$ cat config.mk
export PLATFORM = asap7
export DESIGN_NAME = uart_tx
export DESIGN_NICKNAME = d
export VERILOG_FILES = /design/src/rtl/uart_tx.sv
export SDC_FILE = /design/constraint.sdc
export NUM_CORES = 1
export LEC_CHECK = 0
export BUFFER_PORTS_ARGS = -buffer_cell BUFx2_ASAP7_75t_R
export CAP_MARGIN = 10
export CORE_MARGIN = 1.5
export CORE_UTILIZATION = 40
export CORNER = BC
export CTS_CLUSTER_SIZE = 28
export DETAILED_ROUTE_END_ITERATION = 10
export PLACE_DENSITY = 0.65
export SETUP_SLACK_MARGIN = 10.0
export SLEW_MARGIN = 20
export SYNTH_ARGS = -nofsm -noshare
export SYNTH_HDL_FRONTEND = slang
export SYNTH_SLANG_ARGS = --single-unit
export TNS_END_PERCENT = 100
$ cat constraint.sdc
# times in ps, capacitances in fF
create_clock -name clk -period 460 [get_ports clk]
set_input_delay 46 -clock clk [delete_from_list [all_inputs] [get_ports clk]]
set_output_delay 46 -clock clk [all_outputs]
set_load 0.5 [all_outputs]
$ cat src/rtl/uart_tx.sv
// Multi-byte 8N1 UART transmitter, MSB byte first, LSB bit first.
// Line and status outputs are registered from the next-state decode.
module uart_tx #(
    parameter int p_preescaler  = 8,
    parameter int p_data_buffer = 16
) (
    input  logic                       clk,
    input  logic                       rst,
    input  logic [8*p_data_buffer-1:0] ip_data,
    input  logic                       i_start,
    output logic                       o_tx,
    output logic                       or_busy,
    output logic                       or_done
);

    localparam int TW = (p_preescaler > 1) ? $clog2(p_preescaler) : 1;
    localparam int BW = (p_data_buffer > 1) ? $clog2(p_data_buffer) : 1;
    localparam int DW = 8 * p_data_buffer;

    typedef enum logic [2:0] {
        ST_IDLE,
        ST_START,
        ST_DATA,
        ST_STOP,
        ST_DONE
    } state_t;

    state_t          state_q, state_d;
    logic [TW-1:0]   timer_q, timer_d;
    logic [2:0]      bit_q, bit_d;
    logic [BW-1:0]   byte_q, byte_d;
    logic [DW-1:0]   buf_q, buf_d;
    logic            tx_q, tx_d;
    logic            busy_q, busy_d;
    logic            done_q, done_d;
    logic            bit_end;
    logic [7:0]      cur_byte;

    assign bit_end = (timer_q == TW'(p_preescaler - 1));

    always_comb begin
        state_d  = state_q;
        timer_d  = '0;
        bit_d    = bit_q;
        byte_d   = byte_q;
        buf_d    = buf_q;
        tx_d     = 1'b1;
        busy_d   = 1'b0;
        done_d   = 1'b0;
        cur_byte = '0;

        if (state_q == ST_START || state_q == ST_DATA || state_q == ST_STOP) begin
            timer_d = bit_end ? '0 : timer_q + 1'b1;
        end

        unique case (state_q)
            ST_IDLE: begin
                if (i_start) begin
                    buf_d   = ip_data;
                    byte_d  = '0;
                    bit_d   = '0;
                    state_d = ST_START;
                end
            end
            ST_START: begin
                if (bit_end) state_d = ST_DATA;
            end
            ST_DATA: begin
                if (bit_end) begin
                    bit_d = bit_q + 1'b1;
                    if (bit_q == 3'd7) state_d = ST_STOP;
                end
            end
            ST_STOP: begin
                if (bit_end) begin
                    if (byte_q == BW'(p_data_buffer - 1)) begin
                        state_d = ST_DONE;
                    end else begin
                        byte_d  = byte_q + 1'b1;
                        buf_d   = buf_q << 8;
                        bit_d   = '0;
                        state_d = ST_START;
                    end
                end
            end
            ST_DONE: begin
                state_d = ST_IDLE;
            end
            default: begin
                state_d = ST_IDLE;
            end
        endcase

        // Outputs follow the state being entered so they are glitch-free flops.
        cur_byte = buf_d[DW-1 -: 8];
        unique case (state_d)
            ST_START: begin
                tx_d   = 1'b0;
                busy_d = 1'b1;
            end
            ST_DATA: begin
                tx_d   = cur_byte[bit_d];
                busy_d = 1'b1;
            end
            ST_STOP: begin
                busy_d = 1'b1;
            end
            ST_DONE: begin
                done_d = 1'b1;
            end
            default: begin
                tx_d = 1'b1;
            end
        endcase
    end

    always_ff @(posedge clk) begin
        if (rst) begin
            state_q <= ST_IDLE;
            timer_q <= '0;
            bit_q   <= '0;
            byte_q  <= '0;
            buf_q   <= '0;
            tx_q    <= 1'b1;
            busy_q  <= 1'b0;
            done_q  <= 1'b0;
        end else begin
            state_q <= state_d;
            timer_q <= timer_d;
            bit_q   <= bit_d;
            byte_q  <= byte_d;
            buf_q   <= buf_d;
            tx_q    <= tx_d;
            busy_q  <= busy_d;
            done_q  <= done_d;
        end
    end

    assign o_tx    = tx_q;
    assign or_busy = busy_q;
    assign or_done = done_q;

endmodule

$ cat asap7_excerpts/config.mk
# Excerpt of asap7/config.mk
# The design's config.mk overrides what is set with ?=.
export DONT_USE_CELLS          = *x1p*_ASAP7* *xp*_ASAP7*
export DONT_USE_CELLS          += SDF* ICG*
export IO_PLACER_H             ?= M4
export IO_PLACER_V             ?= M5
export PLACE_DENSITY ?= 0.60
export MIN_ROUTING_LAYER       ?= M2
export MIN_CLK_ROUTING_LAYER   ?= M4
export MAX_ROUTING_LAYER       ?= M7
$ cat asap7_excerpts/tech.lef
# Excerpt of asap7/lef/asap7_tech_1x_201209.lef
LAYER M2
  TYPE ROUTING ;
  DIRECTION HORIZONTAL ;
  WIDTH 0.018 ;
  PITCH 0.045 0.036 ;
END M2
LAYER M3
  TYPE ROUTING ;
  DIRECTION VERTICAL ;
  PITCH 0.036 ;
  WIDTH 0.018 ;
END M3
LAYER M4
  TYPE ROUTING ;
  DIRECTION HORIZONTAL ;
  PITCH 0.048 ;
  WIDTH 0.024 ;
END M4
LAYER M5
  TYPE ROUTING ;
  DIRECTION VERTICAL ;
  PITCH 0.048 ;
  WIDTH 0.024 ;
END M5
LAYER M6
  TYPE ROUTING ;
  DIRECTION HORIZONTAL ;
  PITCH 0.064 ;
  WIDTH 0.032 ;
END M6
LAYER M7
  TYPE ROUTING ;
  DIRECTION VERTICAL ;
  PITCH 0.064 ;
  WIDTH 0.032 ;
  TYPE ROUTING ;
  DIRECTION VERTICAL ;
END M7
# Excerpt of asap7/lef/asap7sc7p5t_28_R_1x_220121a.lef
SITE asap7sc7p5t
  CLASS CORE ;
  SIZE 0.054 BY 0.270 ;
END asap7sc7p5t
$ cat asap7_excerpts/setRC.tcl
# Excerpt of asap7/setRC.tcl
# kohm/um and fF/um, for estimates until the routed wires are extracted.
set_layer_rc -layer M2 -resistance 4.62311E-02 -capacitance 1.84542E-01
set_layer_rc -layer M3 -resistance 3.63251E-02 -capacitance 1.53955E-01
set_layer_rc -layer M4 -resistance 2.03083E-02 -capacitance 1.89434E-01
set_layer_rc -layer M5 -resistance 1.93005E-02 -capacitance 1.71593E-01
set_layer_rc -layer M6 -resistance 1.18619E-02 -capacitance 1.76146E-01
set_layer_rc -layer M7 -resistance 1.25311E-02 -capacitance 1.47030E-01
set_wire_rc -signal -resistance 3.23151E-02 -capacitance 1.73323E-01
set_wire_rc -clock -resistance 5.13971E-02 -capacitance 1.44549E-01
$ cat asap7_excerpts/cells.lib
/* Parts of the Liberty data used for synthesis and timing (excerpt, values as in the source). It
   holds, for a selection of cell families, the type with the most total area after synthesis (run
   1). Some cells of the worst setup path after synthesis (run 1) are included. Some of that path's
   arcs have their delay table, with only the index points near the path's slews and loads. Where
   several tables fit an arc's edges, the slowest sets its delay; tables that set no delay on this
   path are left out. Units and nominal conditions, the same in each file, are given once.
   Everything else is left out. */
/* asap7/lib/NLDM/asap7sc7p5t_AO_RVT_FF_nldm_211120.lib.gz */
library (asap7sc7p5t_AO_RVT_FF_nldm_211120) {
  delay_model : table_lookup;
  capacitive_load_unit (1,ff);
  leakage_power_unit : "1pW";
  time_unit : "1ps";
  voltage_unit : "1V";
  nom_temperature : 0;
  nom_voltage : 0.77;
  operating_conditions (PVT_0P77V_0C) {
    process : 1;
    temperature : 0;
    voltage : 0.77;
  }
  cell (AOI211x1_ASAP7_75t_R) {
    area : 0.17496;
    leakage_power () {
      value : 49.4074;
    }
    pin (Y) {
      direction : output;
      function : "(!A1 * !B * !C) + (!A2 * !B * !C)";
      max_capacitance : 46.08;
    }
    pin (A1) {
      direction : input;
      capacitance : 0.91577;
    }
    pin (A2) {
      direction : input;
      capacitance : 0.997;
    }
    pin (B) {
      direction : input;
      capacitance : 0.975073;
    }
    pin (C) {
      direction : input;
      capacitance : 1.05968;
    }
  }
}
/* asap7/lib/NLDM/asap7sc7p5t_OA_RVT_FF_nldm_211120.lib.gz */
library (asap7sc7p5t_OA_RVT_FF_nldm_211120) {
  lu_table_template (delay_template_7x7_x1) {
    variable_1 : input_net_transition;
    variable_2 : total_output_net_capacitance;
  }
  cell (OA211x2_ASAP7_75t_R) {
    area : 0.11664;
    leakage_power () {
      value : 109.87;
    }
    pin (Y) {
      direction : output;
      function : "(A1 * B * C) + (A2 * B * C)";
      max_capacitance : 92.16;
      timing () {
        related_pin : "C";
        timing_sense : positive_unate;
        timing_type : combinational;
        when : "(A1 * A2 * B)";
        cell_fall (delay_template_7x7_x1) {
          index_1 ("5, 10, 20, 40");
          index_2 ("1.44, 2.88");
          values ( \
            "27.1437, 30.0481", \
            "28.6706, 31.5883", \
            "31.9513, 34.8739", \
            "39.046, 41.9706" \
          );
        }
      }
    }
    pin (A1) {
      direction : input;
      capacitance : 0.541166;
    }
    pin (A2) {
      direction : input;
      capacitance : 0.570419;
    }
    pin (B) {
      direction : input;
      capacitance : 0.437017;
    }
    pin (C) {
      direction : input;
      capacitance : 0.447261;
    }
  }
  cell (OAI21x1_ASAP7_75t_R) {
    area : 0.11664;
    pin (Y) {
      direction : output;
      function : "(!A1 * !A2) + (!B)";
      max_capacitance : 46.08;
      timing () {
        related_pin : "A2";
        timing_sense : negative_unate;
        timing_type : combinational;
        cell_rise (delay_template_7x7_x1) {
          index_1 ("5, 10");
          index_2 ("0.72, 1.44");
          values ( \
            "7.62249, 9.5004", \
            "8.79694, 10.7015" \
          );
        }
      }
    }
    pin (A1) {
      direction : input;
      capacitance : 1.23921;
    }
    pin (A2) {
      direction : input;
      capacitance : 1.07892;
    }
    pin (B) {
      direction : input;
      capacitance : 1.37889;
    }
  }
}
/* asap7/lib/NLDM/asap7sc7p5t_SIMPLE_RVT_FF_nldm_211120.lib.gz */
library (asap7sc7p5t_SIMPLE_RVT_FF_nldm_250407) {
  lu_table_template (delay_template_7x7) {
    variable_1 : input_net_transition;
    variable_2 : total_output_net_capacitance;
  }
  cell (AND5x2_ASAP7_75t_R) {
    area : 0.2916;
    pin (Y) {
      direction : output;
      function : "(A * B * C * D * E)";
      max_capacitance : 368.64;
      timing () {
        related_pin : "D";
        timing_sense : positive_unate;
        timing_type : combinational;
        cell_fall (delay_template_7x7) {
          index_1 ("10, 20");
          index_2 ("5.76, 11.52");
          values ( \
            "27.2811, 34.463", \
            "30.6529, 37.8463" \
          );
        }
      }
    }
    pin (A) {
      direction : input;
      capacitance : 1.08663;
    }
    pin (B) {
      direction : input;
      capacitance : 1.0386;
    }
    pin (C) {
      direction : input;
      capacitance : 1.07039;
    }
    pin (D) {
      direction : input;
      capacitance : 1.03709;
    }
    pin (E) {
      direction : input;
      capacitance : 1.02537;
    }
  }
  cell (NAND2x1_ASAP7_75t_R) {
    area : 0.08748;
    cell_leakage_power : 73.0228;
    leakage_power () {
      value : 73.0228;
    }
    pin (Y) {
      direction : output;
      function : "(!A) + (!B)";
      max_capacitance : 46.08;
    }
    pin (A) {
      direction : input;
      capacitance : 1.07898;
    }
    pin (B) {
      direction : input;
      capacitance : 1.08055;
    }
  }
  cell (OR3x1_ASAP7_75t_R) {
    area : 0.08748;
    pin (Y) {
      direction : output;
      function : "(A) + (B) + (C)";
      max_capacitance : 46.08;
      timing () {
        related_pin : "C";
        timing_sense : positive_unate;
        timing_type : combinational;
        cell_fall (delay_template_7x7) {
          index_1 ("20, 40, 80");
          index_2 ("1.44, 2.88");
          values ( \
            "24.8895, 29.1497", \
            "27.5249, 31.9081", \
            "31.6153, 36.1276" \
          );
        }
      }
    }
    pin (A) {
      direction : input;
      capacitance : 0.653695;
    }
    pin (B) {
      direction : input;
      capacitance : 0.613187;
    }
    pin (C) {
      direction : input;
      capacitance : 0.646268;
    }
  }
  cell (OR4x1_ASAP7_75t_R) {
    area : 0.10206;
    pin (Y) {
      direction : output;
      function : "(A) + (B) + (C) + (D)";
      max_capacitance : 46.08;
      timing () {
        related_pin : "D";
        timing_sense : positive_unate;
        timing_type : combinational;
        cell_fall (delay_template_7x7) {
          index_1 ("5, 10");
          index_2 ("0.72, 1.44");
          values ( \
            "25.4774, 28.3551", \
            "26.2724, 29.148" \
          );
        }
      }
    }
    pin (A) {
      direction : input;
      capacitance : 0.65693;
    }
    pin (B) {
      direction : input;
      capacitance : 0.613645;
    }
    pin (C) {
      direction : input;
      capacitance : 0.612334;
    }
    pin (D) {
      direction : input;
      capacitance : 0.630443;
    }
  }
  cell (OR4x2_ASAP7_75t_R) {
    area : 0.11664;
    pin (Y) {
      direction : output;
      function : "(A) + (B) + (C) + (D)";
      max_capacitance : 92.16;
      timing () {
        related_pin : "D";
        timing_sense : positive_unate;
        timing_type : combinational;
        cell_fall (delay_template_7x7) {
          index_1 ("20, 40");
          index_2 ("1.44, 2.88, 5.76");
          values ( \
            "33.878, 37.1541, 42.398", \
            "36.5125, 39.7872, 45.0362" \
          );
        }
      }
    }
    pin (A) {
      direction : input;
      capacitance : 0.656953;
    }
    pin (B) {
      direction : input;
      capacitance : 0.61397;
    }
    pin (C) {
      direction : input;
      capacitance : 0.611683;
    }
    pin (D) {
      direction : input;
      capacitance : 0.629715;
    }
  }
}
/* asap7/lib/NLDM/asap7sc7p5t_SEQ_RVT_FF_nldm_220123.lib */
library (asap7sc7p5t_SEQ_RVT_FF_nldm_220123) {
  lu_table_template (delay_template_7x7) {
    variable_1 : input_net_transition;
    variable_2 : total_output_net_capacitance;
  }
  cell (DFFHQNx1_ASAP7_75t_R) {
    area : 0.2916;
    leakage_power () {
      value : 150.698;
    }
    pin (QN) {
      direction : output;
      function : "IQN";
      max_capacitance : 46.08;
      timing () {
        related_pin : "CLK";
        timing_sense : non_unate;
        timing_type : rising_edge;
        cell_fall (delay_template_7x7) {
          index_1 ("5, 10");
          index_2 ("1.44, 2.88, 5.76");
          values ( \
            "35.789, 41.5655, 50.4255", \
            "37.3171, 43.095, 51.954" \
          );
        }
      }
    }
    pin (CLK) {
      direction : input;
      capacitance : 0.52201;
    }
    pin (D) {
      direction : input;
      capacitance : 0.62135;
    }
    ff (IQN,IQNN) {
      clocked_on : "CLK";
      next_state : "!D";
    }
  }
}
* After elaboration in Yosys (flattened, before gate mapping)
Index checks and enable logic that the tools add are counted.
** Storage, ports and cells
- Output and inout bits :: 3
- Input bits :: 131
- Register bits after elaboration :: 144
- Word-level logic and storage cells :: 59
** Operators by class
- Bitwise operators :: 1
- Equal/unequal tests :: 13
- Multiplexer cells :: 25
- Reductions and logical operators :: 7
- $add $sub $neg :: 3
- $lt $le $gt $ge :: 1
** Operators by type and width (count)
- two-way mux 128 bit :: 3
- one-hot mux 128 bit (2 select lines) :: 1
- two-way mux 3 bit :: 10
- equality test 3 x 2 -> 1 bit, second input constant :: 4
- two-way mux 4 bit :: 3
- one-hot mux 3 bit (4 select lines) :: 1
- equality test 3 bit, second input constant :: 3
- one-hot mux 3 bit (3 select lines) :: 1
- one-hot mux 4 bit (2 select lines) :: 1
- adder 3 x 1 -> 3 bit, second input constant :: 2
- equality test 3 x 1 -> 1 bit, second input constant :: 2
- inequality test 2 bit, second input constant :: 3
- OR reduction 3 bit :: 2
- adder 4 x 1 -> 4 bit, second input constant :: 1
- equality test 4 bit, second input constant :: 1
- less-than comparator 3 x 4 -> 1 bit, second input constant :: 1
- AND reduction 4 bit :: 1
- binary-select mux 1 bit (select 3 bit) :: 1
- zero test 3 bit :: 1
- two-way mux 1 bit :: 3
- logical OR 1 bit :: 2
- one-hot mux 1 bit (2 select lines) :: 1
- nonzero test 2 bit :: 1
- inverter 1 bit :: 1

* Depth between registers and ports, before layout
Gate-level depths: netlist (run 1).
- Depth in word-level cells :: 7
- Gate-level depth with buffers :: 8
- Gate-level depth less buffers :: 7

* Worst setup path after synthesis (run 1)
Ideal clock, no wire load.
- Path kind :: reg2reg
- Start :: reg byte_q[0]
- End :: reg tx_q (netlist: o_tx)
- Setup time :: 15.1 ps
- Required time :: 444.9 ps
- Buffers on the path :: 0
- Period minus slack after synthesis :: 237.4 ps
- Stages on the path, launching flop included :: 8
- Data arrival time :: 222.4 ps
- Slack :: 222.6 ps
- Cell sequence :: DFFHQNx1 OR4x2 AND5x2 OR3x1 OA211x2 OR4x1 AND5x1 OAI21x1
** Between the ends
- Word-level cells in the longest chain between the ends :: 7
** Ends and longest elaborated chain
- start: declaration :: line 31 : logic [BW-1:0] byte_q, byte_d;
- start signal: assignment :: line 131 : byte_q <= byte_d;
- equality test 4 bit * :: line 76 : if (byte_q == BW'(p_data_buffer - 1)) begin
- two-way mux 3 bit or two-way mux 128 bit (tied branches) :: line 76
- two-way mux 3 bit or two-way mux 128 bit (tied branches) :: line 75 : if (bit_end) begin
- one-hot mux 3 bit (3 select lines) or one-hot mux 128 bit (2 select lines) (tied branches) :: line 56 : unique case (state_q)
- binary-select mux 1 bit (select 3 bit) :: line 102 : tx_d = cur_byte[bit_d];
- two-way mux 1 bit (implied by the code) :: line 102
- one-hot mux 1 bit (2 select lines) * :: line 96 : unique case (state_d)
- end signal: assignment :: line 133 : tx_q <= tx_d;
- end: declaration :: line 33 : logic tx_q, tx_d;
Mark *: on every way between the ends. The rest lies on a longest branch, timed or not. The select of a mux whose other input is x is not followed.
A chain may end at the register's enable or synchronous reset.

* Worst setup path in the final report (run 1)
- Start :: reg state_q[2]
- End :: reg tx_q (netlist: o_tx)
** Between the ends
- Word-level cells in the longest chain between the ends :: 5
** Ends and longest elaborated chain
- start: declaration :: line 28 : state_t state_q, state_d;
- start signal: assignment :: line 128 : state_q <= state_d;
- equality test 3 x 2 -> 1 bit (tied with other cells) :: line 56
- one-hot mux 3 bit (3 select lines) (tied with other cells) :: line 56
- binary-select mux 1 bit (select 3 bit) or one-hot mux 3 bit (4 select lines) (tied branches) :: line 102, 56
- two-way mux 1 bit (implied by the code) (tied with other cells) :: line 102
- one-hot mux 1 bit (2 select lines) * :: line 96
Marks and branches as above.

* Use of the excerpt's cells after synthesis (run 1)
** Cells by type
- DFFHQNx1 :: count 143, area 41.699 µm²
- AOI211x1 :: count 95, area 16.621 µm²
- OA211x2 :: count 119, area 13.880 µm²
- NAND2x1 :: count 106, area 9.273 µm²
- OR3x1 :: count 16, area 1.400 µm²
- OR4x1 :: count 5, area 0.510 µm²
- OAI21x1 :: count 4, area 0.467 µm²
- AND5x2 :: count 1, area 0.292 µm²
- OR4x2 :: count 1, area 0.117 µm²
- other types (22) :: count 216, area 19.333 µm²
- all cells :: count 706, area 103.591 µm²

* Cell delays on the worst setup path before layout (run 1)
Ideal clock, no wire load.
** Launch
- Path kind :: reg2reg
- Clock arrival at the launching flip-flop :: 0.0 ps
** Arcs
- DFFHQNx1 :: timing arc CLK->QN, edge in and out rise->fall, slew at the input 0.0 ps, load 4.54 fF, cell delay 45.2 ps, output arrival 45.2 ps
- OR4x2 :: timing arc D->Y, edge in and out fall->fall, slew at the input 32.5 ps, load 3.64 fF, cell delay 40.2 ps, output arrival 85.3 ps
- AND5x2 :: timing arc D->Y, edge in and out fall->fall, slew at the input 18.0 ps, load 7.07 fF, cell delay 31.6 ps, output arrival 117.0 ps
- OR3x1 :: timing arc C->Y, edge in and out fall->fall, slew at the input 21.8 ps, load 1.53 fF, cell delay 25.4 ps, output arrival 142.4 ps
- OA211x2 :: timing arc C->Y, edge in and out fall->fall, slew at the input 12.6 ps, load 0.63 fF, cell delay 27.9 ps, output arrival 170.3 ps
- OR4x1 :: timing arc D->Y, edge in and out fall->fall, slew at the input 9.2 ps, load 0.51 fF, cell delay 25.3 ps, output arrival 195.6 ps
- AND5x1 :: timing arc D->Y, edge in and out fall->fall, slew at the input 8.8 ps, load 1.08 fF, cell delay 18.6 ps, output arrival 214.1 ps
- OAI21x1 :: timing arc A2->Y, edge in and out fall->rise, slew at the input 8.7 ps, load 0.62 fF, cell delay 8.2 ps, output arrival 222.4 ps
** End of the path
- Data arrival time :: 222.4 ps
- Required time :: 444.9 ps
- Slack :: 222.6 ps

==> flow_summary_export.csv, run 1 <==
group,metric,value,unit
place,io_buffers,133,
setup_path,rr_startpoint,"state_q[2]",
layout,drive_gt1_share,41.8,%
route,routedWlPerCell,2.32,um
clock_network,tritoncts.num_buffers,17,
job,max_cap_violations,0,
setup_path,crit_type,"register to register",
layout,fillers,1319,
layout,multiInputGateArea,54.9,um2
layout,regArea,41.7,um2
timing,report.final.setup_viol,0,
setup_path,crit_path_end,"o_tx",
power_and_ir_drop,power.density,10700,nW/um2
route,m3_length,991,um
die,die_h,19.1,um
route,wl_m4,191,um
worst_hold_path,whs_path_depth,3,
timing,hold_violations,0,
grt,grt_pass1_vias,6632,
layout,antenna_cells,0,
status,status,"complete, no violations",
logic_synthesis,synthArstFlopShare,0,%
power_and_ir_drop,p_clk_share,43.5,%
logic_synthesis,seq_area_frac_synth,40.3,%
route,routed_wirelength,2.17,mm
clock_network,cts_buffer_depth,2,
grt,grt_start_max_net_pins,98,
place,dp_slack,124,ps
logic_synthesis,synth.avg_cell_area,0.147,um2
logic_synthesis,synth_flop_cell,"DFFHQNx1",
route,drt_iter0_markers,225,
setup_path,path_max_fanout,97,
power_and_ir_drop,pwr-share-comb,14.7,%
place,place_area,112,um2
grt,grt_pass1_wl,3.43,mm
die,dieArea,365,um2
clock_network,clk_latency,62,ps
worst_hold_path,min_path_type,"input pin to register",
timing,slew_headroom,27.7,%
logic_synthesis,ys_seq_elements,143,
layout,areaGrowthSynthToFinish,15.1,%
power_and_ir_drop,intPower,0.976,mW
setup_path,start_kind,"register",
logic_synthesis,syn_inst,706,
setup_path,r2r_end,"o_tx",
power_and_ir_drop,power_switching,0.303,mW
timing,period_needed,350,ps
logic_synthesis,synth-adder-area-share,0,%
die,initial_core_util,40.5,%
logic_synthesis,syn-num-nets,837,
setup_path,reg2reg_depth,8,
die,io_pins,134,
timing,tns,0,ps
setup_path,arrival,402,ps
route,drc,0,
logic_synthesis,synth_comb_area_leader,"compound AO/OA/AOI/OAI gates",
setup_path,reg2reg_slack,110,ps
timing,fin_worst_skew,3.83,ps
clock_network,cts_htree_levels,4,
layout,final_cell_mix,"143 x DFFHQNx1, 142 x BUFx2, 119 x OA211x2",
clock_network,clockRootBuffer,"BUFx4",
layout,fin_area,119,um2
clock_network,ctsResizeCount,0,
route,first_pass_iters,4,
timing,worst_slack,110,ps
route,viasPerCell,7.48,
grt,groute.usage.overall,7.17,%
logic_synthesis,yosysUniqueCellTypes,31,
die,core,255,um2
place,dpl.hpwl,1.45,mm
power_and_ir_drop,p_seq_share,41.8,%
route,postRouteAntennaNets,0,
power_and_ir_drop,irDropWorstVdd,4.13,mV
die,die_x,19.1,um
logic_synthesis,synth_compound_area_share,37.2,%
timing,rsz0062_at_grt,"no",
layout,final_common_cell,"DFFHQNx1",
setup_path,cp-startpoint,"state_q[2]",
clock_network,clock-sinks,143,
logic_synthesis,ys_warn_count,1,
power_and_ir_drop,leakage,64.0,nW
route,num_vias,6998,
clock_network,cts.clk_slew.worst_paths,12,ps
grt,grt_overflow,0,
route,m2_length,913,um
setup_path,required,512,ps
timing,final.period_utilization,76.1,%
die,rows,59,
timing,clock.fmax,2.86,GHz
timing,worst_pin_slew,231,ps
timing,slew_violations,0,
layout,fin_nets,937,
logic_synthesis,synthSimpleGateAreaFrac,15.3,%
logic_synthesis,synth_area,104,um2
clock_network,post-cts-setup-buffers,0,
power_and_ir_drop,switching_share,23.7,%
clock_network,cts_tree,"done",
setup_path,cp-end-kind,"register",
logic_synthesis,synth-xor-area-share,0.310,%
place,place_congestion,0.544,
[final cells by class]
type                            instances  area share, %
Timing Repair Buffer                  151           9.51
Clock buffer                           27           4.93
Multi-Input combinational cell        455           46.0
Sequential cell                       143           35.0
Inverter                               38           1.42
Tap cell                              118           2.89
Clock inverter                          4          0.269
[Yosys cell counts, types with 3 or more instances]
library cell / instances / area (um2)
INVx1: 37 / 1.62
AOI22x1: 10 / 1.46
OA21x2: 6 / 0.612
NAND2x1: 106 / 9.27
AND3x1: 6 / 0.525
AND2x2: 13 / 1.14
AO22x1: 26 / 3.41
NOR2x1: 5 / 0.437
AOI211x1: 95 / 16.6
BUFx2: 51 / 3.72
BUFx3: 18 / 1.57
AND4x1: 5 / 0.510
DFFHQNx1: 143 / 41.7
OR4x1: 5 / 0.510
OA211x2: 119 / 13.9
OR3x1: 16 / 1.40
AO21x1: 3 / 0.262
OR2x2: 14 / 1.22
AOI21x1: 13 / 1.52
OAI21x1: 4 / 0.467
[cells by family after synthesis]
family                    Yosys count
AOI/OAI and AO/OA                 278
and+or+nand+nor                   175
DFF                               143
buffers and inverters             108
xor gates and xnor gates            2
[registers in the layout, summed over array words and instances, names as in the netlist]
name	flops
byte_q	4
state_q	3
buf_q	128
bit_q	3
o_tx	1
timer_q	3
or_busy	1
[power groups by stage]
| stage | Sequential (mW) | Combinational [mW] | Clock (mW) |
|---|---|---|---|
| after floorplan | 0.545 | 0.145 | 0 |
| after global placement | 0.548 | 0.185 | 0 |
| after CTS | 0.535 | 0.187 | 0.561 |
| final | 0.535 | 0.188 | 0.557 |
| after detailed placement | 0.548 | 0.185 | 0 |
| after global routing | 0.536 | 0.198 | 0.576 |
[routing by layer]
layer	GRT usage (%)	share of wire (%)	vias to the layer above
M7	0	0	-
M6	0	0	0
M5	2.08	3.4	0
M4	2.87	8.8	77
M3	12.8	46	288
M2	17.5	42	3829
M1	-	-	2804
[worst max-delay path, stage by stage, from the launching register on]
cell and delay, ps:
DFFHQNx1 60, AND4x2 35, BUFx3 38, BUFx6f 49, INVx1 13, OA211x2 37, AND3x1 15, AND5x1 21
OAI21x1 9
[what timing repair did]
item,4_1_cts,5_1_grt
hold buffers,4,4
endpoints found under the setup margin,0,0
hold endpoints to repair,4,5
[how the worst min path moves through the flow]
stage                       from         end
detailed placement    buf_q[101]  buf_q[101]
finish              ip_data[121]  buf_q[121]
global route        ip_data[121]  buf_q[121]
floorplan              buf_q[37]   buf_q[37]
global placement       buf_q[76]   buf_q[76]
CTS                 ip_data[123]  buf_q[123]
[per-stage QoR]
stage | utilization [%] | instances | hold slack (ps) | total power, mW
6_report | 46.7 | 936 | 1.93 | 1.28
3_5_place_dp | 44.0 | 897 | 39.3 | 0.733
4_1_cts | 46.6 | 932 | 0.0257 | 1.28
2_1_floorplan | - | 706 | 38.2 | 0.690
5_1_grt | 46.7 | 936 | 0.0792 | 1.31
3_3_place_gp | 44.0 | 897 | 39.4 | 0.733
(Power assumes the default switching activity.)
==> inputs of run 2 (changes only) <==
Clock period 460 ps to 360 ps, I/O delays scaled along.
==> run 2 against run 1 <==
Register-to-register slack got worse by 63 ps. Die area is the same. Global-route usage about the same. Count of clock-buffer cells in the layout down 2. First-iteration DRC count down 19%. Utilization up 0.63 points. Maximum frequency up 12%. Setup slack got worse by 63 ps. Via count grew 2.7%. Sequential share of layout area decreased by 0.47 points. Clock skew rose by 0.58 ps.
==> flow_summary_export.csv, run 2 (same netlist as run 1, synthesis figures left out) <==
group,metric,value,unit
setup_path,path_max_fanout,39,
clock_network,post-cts-setup-buffers,0,
layout,antenna_cells,0,
route,first_pass_iters,5,
clock_network,cts_htree_levels,4,
grt,grt_pass1_vias,6568,
layout,fin_area,121,um2
grt,grt_start_max_net_pins,75,
route,drc,0,
power_and_ir_drop,power.density,13600,nW/um2
setup_path,r2r_end,"buf_q[110]",
power_and_ir_drop,switching_share,24.8,%
die,core,255,um2
clock_network,cts_tree,"done",
layout,fin_nets,951,
clock_network,clk_latency,63,ps
layout,fin_util,47.3,%
worst_hold_path,min-delay-start,"ip_data[126]",
die,dieArea,365,um2
setup_path,crit_type,"register to register",
route,drt_iter0_markers,183,
timing,period_needed,313,ps
clock_network,clock-sinks,143,
power_and_ir_drop,pwr-share-comb,14.6,%
clock_network,ctsHoldBuffers,15,
setup_path,reg2reg_slack,47,ps
grt,grt_overflow,0,
setup_path,required,406,ps
power_and_ir_drop,leakage,65.3,nW
worst_hold_path,min_path_type,"input pin to register",
die,io_pins,134,
grt,groute.usage.overall,7.16,%
setup_path,reg2reg_depth,6,
timing,slew_violations,0,
power_and_ir_drop,intPower,1.23,mW
timing,worst_pin_slew,203,ps
power_and_ir_drop,p_clk_share,43.7,%
clock_network,cts.clk_slew.worst_paths,13,ps
layout,regMostFlops,"buf_q",
job,max_cap_violations,0,
layout,final_cell_mix,"150 x BUFx2, 143 x DFFHQNx1, 119 x OA211x2",
setup_path,rr_startpoint,"byte_q[0]",
timing,report.final.setup_viol,0,
layout,fillers,1222,
layout,reg.largest.list,"buf_q (128), byte_q (4)",
route,routed_wirelength,2.19,mm
route,num_vias,7185,
place,io_buffers,133,
die,die_x,19.1,um
setup_path,crit_path_end,"buf_q[110]",
layout,areaGrowthSynthToFinish,16.7,%
power_and_ir_drop,power_switching,0.407,mW
place,place_congestion,0.534,
layout,final_common_cell,"BUFx2",
place,place_area,113,um2
layout,drive_gt1_share,42.9,%
clock_network,tritoncts.num_buffers,17,
layout,largest_reg_flops,128,
grt,grt_pass1_wl,3.40,mm
power_and_ir_drop,irDropWorstVdd,7.78,mV
clock_network,cts_buffer_depth,2,
clock_network,ctsResizeCount,0,
worst_hold_path,whs_path_depth,4,
route,viasPerCell,7.56,
die,initial_core_util,40.5,%
power_and_ir_drop,p_seq_share,41.7,%
die,rows,59,
route,postRouteAntennaNets,0,
setup_path,cp-startpoint,"byte_q[0]",
setup_path,arrival,359,ps
timing,slew_headroom,36.5,%
timing,fin_worst_skew,4.41,ps
timing,final.period_utilization,87.0,%
status,status,"complete, no violations",
timing,tns,0,ps
setup_path,cp-end-kind,"register",
clock_network,clockRootBuffer,"BUFx4",
timing,hold_violations,0,
setup_path,start_kind,"register",
timing,clock.fmax,3.19,GHz
route,routedWlPerCell,2.31,um
die,die_h,19.1,um
place,dpl.hpwl,1.48,mm
timing,rsz0062_at_grt,"no",
## run 2: layout make-up
type / instances / area, um2 / share of cell area [%]
Sequential cell: 143 / 41.7 / 34.5
Clock buffer: 25 / 5.61 / 4.65
Inverter: 38 / 1.69 / 1.40
Multi-Input combinational cell: 455 / 54.9 / 45.4
Timing Repair Buffer: 165 / 12.7 / 10.5
Clock inverter: 7 / 0.831 / 0.688
Tap cell: 118 / 3.44 / 2.85
## run 2: worst min path at each step
stage / end
3_3_place_gp: buf_q[79]
2_1_floorplan: buf_q[37]
3_5_place_dp: buf_q[86]
6_report: buf_q[126]
5_1_grt: buf_q[124]
4_1_cts: buf_q[2]
## run 2: power by group through the flow
stage	logic, mW	clock network [mW]	registers (mW)
2_1_floorplan	0.185	0	0.696
3_3_place_gp	0.233	0	0.701
3_5_place_dp	0.233	0	0.700
4_1_cts	0.238	0.722	0.683
5_1_grt	0.252	0.740	0.685
6_report	0.240	0.716	0.683
## run 2: metrics by stage
stage	instances	hold WS [ps]	power (mW)	setup slack (ps)
4_1_cts	948	0.0447	1.64	60.6
5_1_grt	951	0.813	1.68	35.9
2_1_floorplan	706	38.2	0.881	123
3_5_place_dp	901	39.2	0.933	65.3
3_3_place_gp	901	39.4	0.934	67.5
6_report	951	2.67	1.64	46.8
## run 2: layer usage
layer  vias to the layer above  wire length, um  track usage [%]
M7                           -                0                0
M3                         389              996             12.8
M4                          79              208             2.90
M1                        2833                -                -
M6                           0                0                0
M2                        3884              906             17.4
M5                           0               83             2.21
## run 2: worst max-delay path: stages, from the launching register on
cell and delay [ps]:
DFFHQNx1 50, OR4x2 41, AND5x2 46, OR2x2 52, BUFx6f 33, OA211x2 38
AOI211x1 11
==> inputs of run 3 (changes only) <==
Settings changed: ABC_AREA set to 1, CORE_MARGIN 1.5 to 0.5, CTS_BUF_LIST set to BUFx4_ASAP7_75t_R, PLACE_DENSITY 0.65 to 0.64.
==> run 3 against run 2 <==
Setup slack better by 32 ps. Area after synthesis is 2.3% higher. Register-to-register slack better by 32 ps. Critical endpoint is now buf_q[16]. Via count is 3.6% higher. Non-clock buffer count down 21. Highest routed layer unchanged. Final cell count grew 11%. Critical path type unchanged. Critical path depth rose by 1. Hold slack better by 11 ps. Global-route usage grew 1.2 points. Routed wire length down 5.0%.
==> flow_summary_export.csv, run 3 <==
group,metric,value,unit
status,status,"complete, no violations",
route,postRouteAntennaNets,0,
setup_path,path_max_fanout,50,
setup_path,required,412,ps
die,die_h,17.3,um
logic_synthesis,synth_area,106,um2
timing,report.final.setup_viol,0,
worst_hold_path,min_path_type,"input pin to register",
timing,tns,0,ps
setup_path,cpMaxStageDelayCell,"DFFHQNx1",
timing,slew_violations,0,
die,io_pins,134,
setup_path,start_kind,"register",
setup_path,crit_path_end,"buf_q[16]",
grt,groute.usage.overall,8.40,%
power_and_ir_drop,irDropWorstVdd,3.81,mV
timing,worst_slack,79.0,ps
route,routed_wirelength,2.09,mm
layout,drive_gt1_share,35.8,%
layout,final_common_cell,"DFFHQNx1",
clock_network,cts_buffer_depth,2,
timing,hold_violations,0,
timing,worst_pin_slew,283,ps
logic_synthesis,seq_area_frac_synth,39.3,%
setup_path,cp-startpoint,"timer_q[0]",
setup_path,arrival,333,ps
clock_network,cts_htree_levels,4,
clock_network,clk_latency,56,ps
route,routedWlPerCell,1.97,um
setup_path,reg2reg_depth,7,
logic_synthesis,ys_top_cells_by_area,"DFFHQNx1 39%, AO32x1 12%, AO21x1 10%, AND2x4 9.8%, INVx1 5.8%",
clock_network,cts_tree,"done",
setup_path,path_cells,"NOR3x2 > NAND2x1 > NOR2x2 > BUFx6f > AO32x1 > AO21x1 > AND2x4",
setup_path,cp-end-kind,"register",
layout,fillers,1343,
clock_network,ctsResizeCount,0,
clock_network,ctsHoldBuffers,1,
place,io_buffers,133,
die,core,262,um2
logic_synthesis,netlist.area_leader.share,39.3,%
route,drc,0,
die,initial_core_util,40.4,%
die,die_x,17.3,um
timing,holdWs,13.9,ps
setup_path,r2r_end,"buf_q[16]",
logic_synthesis,yosysMostFrequentCell,"DFFHQNx1",
clock_network,clockRootBuffer,"BUFx4",
logic_synthesis,synth.avg_cell_area,0.128,um2
place,place_area,114,um2
layout,areaGrowthSynthToFinish,10.4,%
logic_synthesis,synth_flop_cell,"DFFHQNx1",
clock_network,post-cts-setup-buffers,0,
grt,grt_overflow,0,
die,rows,60,
layout,largest_reg_flops,128,
layout,reg.largest.list,"buf_q (128), byte_q (4)",
setup_path,rr_startpoint,"timer_q[0]",
timing,fin_worst_skew,3.93,ps
logic_synthesis,yosysUniqueCellTypes,29,
logic_synthesis,syn-num-nets,961,
clock_network,clock-sinks,143,
timing,rsz0062_at_grt,"no",
grt,grt_pass1_vias,6821,
layout,fin_cells,1057,
grt,grt_pass1_wl,3.28,mm
layout,fin_util,44.6,%
route,drt_iter0_markers,255,
layout,regMostFlops,"buf_q",
logic_synthesis,synth_area_leader_cell,"DFFHQNx1",
power_and_ir_drop,power.density,11000,nW/um2
power_and_ir_drop,leakage,74.1,nW
timing,slew_headroom,11.7,%
place,place_congestion,0.520,
setup_path,crit_type,"register to register",
logic_synthesis,netlist_top_cells_count,"143 x DFFHQNx1, 141 x INVx1, 126 x AO21x1",
place,placedCellCount,1023,
place,dp_slack,92.2,ps
clock_network,tritoncts.num_buffers,17,
clock_network,cts.clk_slew.worst_paths,20,ps
timing,clock.fmax,3.56,GHz
job,max_cap_violations,0,
logic_synthesis,syn_inst,830,
layout,fin_area,117,um2
timing,period_needed,281,ps
layout,final_cell_mix,"142 x DFFHQNx1, 140 x INVx1, 135 x BUFx2",
setup_path,crit_path_max_incr_delay,55,ps
place,dpl.hpwl,1.38,mm
layout,fin_nets,1055,
route,first_pass_iters,4,
logic_synthesis,synthArstFlopShare,0,%
route,num_vias,7445,
timing,final.period_utilization,78.1,%
grt,grt_start_max_net_pins,114,
power_and_ir_drop,total_power,1.29,mW
setup_path,reg2reg_slack,79,ps
logic_synthesis,ys_warn_count,1,
layout,antenna_cells,0,
route,viasPerCell,7.04,
die,dieArea,299,um2
logic_synthesis,ys_seq_elements,143,
## run 3: cell count changes after synthesis, moves of 16 or more
cell      delta
AND2x2      +47
AND2x4      +71
AO21x1     +123
AO22x1      -26
AO32x1     +113
AOI211x1    -95
BUFx3       -17
INVx1      +104
NAND2x1     -83
OA211x2    -111
OR3x1       -16
## run 3: area by class of cell
type	instances	area, um2	area share [%]
sequential	143	41.7	35.6
clock inverter	14	1.36	1.16
inverter	145	6.47	5.53
tap	120	3.50	2.99
multi-input combinational	473	51.1	43.6
clock buffer	18	1.84	1.57
timing repair buffer	144	11.1	9.48
## run 3: worst max-delay path, delay by kind of cell (launching register included)
kind,cells,cell delay [ps]
AO/OA/AOI/OAI,2,56
buffers and inverters,1,33
AND/OR/NAND/NOR,4,107
flip-flops,1,55
## run 3: routing by layer
layer  vias to the layer above  global-route usage (%)  wire length (um)
M5                           0                    2.09                61
M1                        3011                       -                 -
M3                         441                    15.5               961
M2                        3904                    21.3               875
M6                           0                       0                 0
M7                           -                       0                 0
M4                          89                    2.50               187
## run 3: worst min path at each step
| stage | slack (ps) | to | cells past startpoint | from |
|---|---|---|---|---|
| finish | 14 | buf_q[2] | 3 | ip_data[2] |
| global route | 10 | buf_q[2] | 3 | ip_data[2] |
| global placement | 48 | buf_q[124] | 2 | buf_q[124] |
| floorplan | 32 | bit_q[0] | 1 | rst |
| CTS | 2 | bit_q[2] | 3 | rst |
| detailed placement | 48 | buf_q[120] | 2 | buf_q[120] |
## run 3: power by group
| group | switching (mW) | internal [mW] | total (mW) |
|---|---|---|---|
| Clock | 0.241 | 0.141 | 0.383 |
| Sequential | 0.0117 | 0.643 | 0.654 |
| Combinational | 0.114 | 0.141 | 0.255 |
## run 3: cells by family after synthesis
family	synth area share, %
AND/OR/NAND/NOR	20.1
AO/OA/AOI/OAI	28.0
buffers and inverters	12.6
flip-flops	39.3
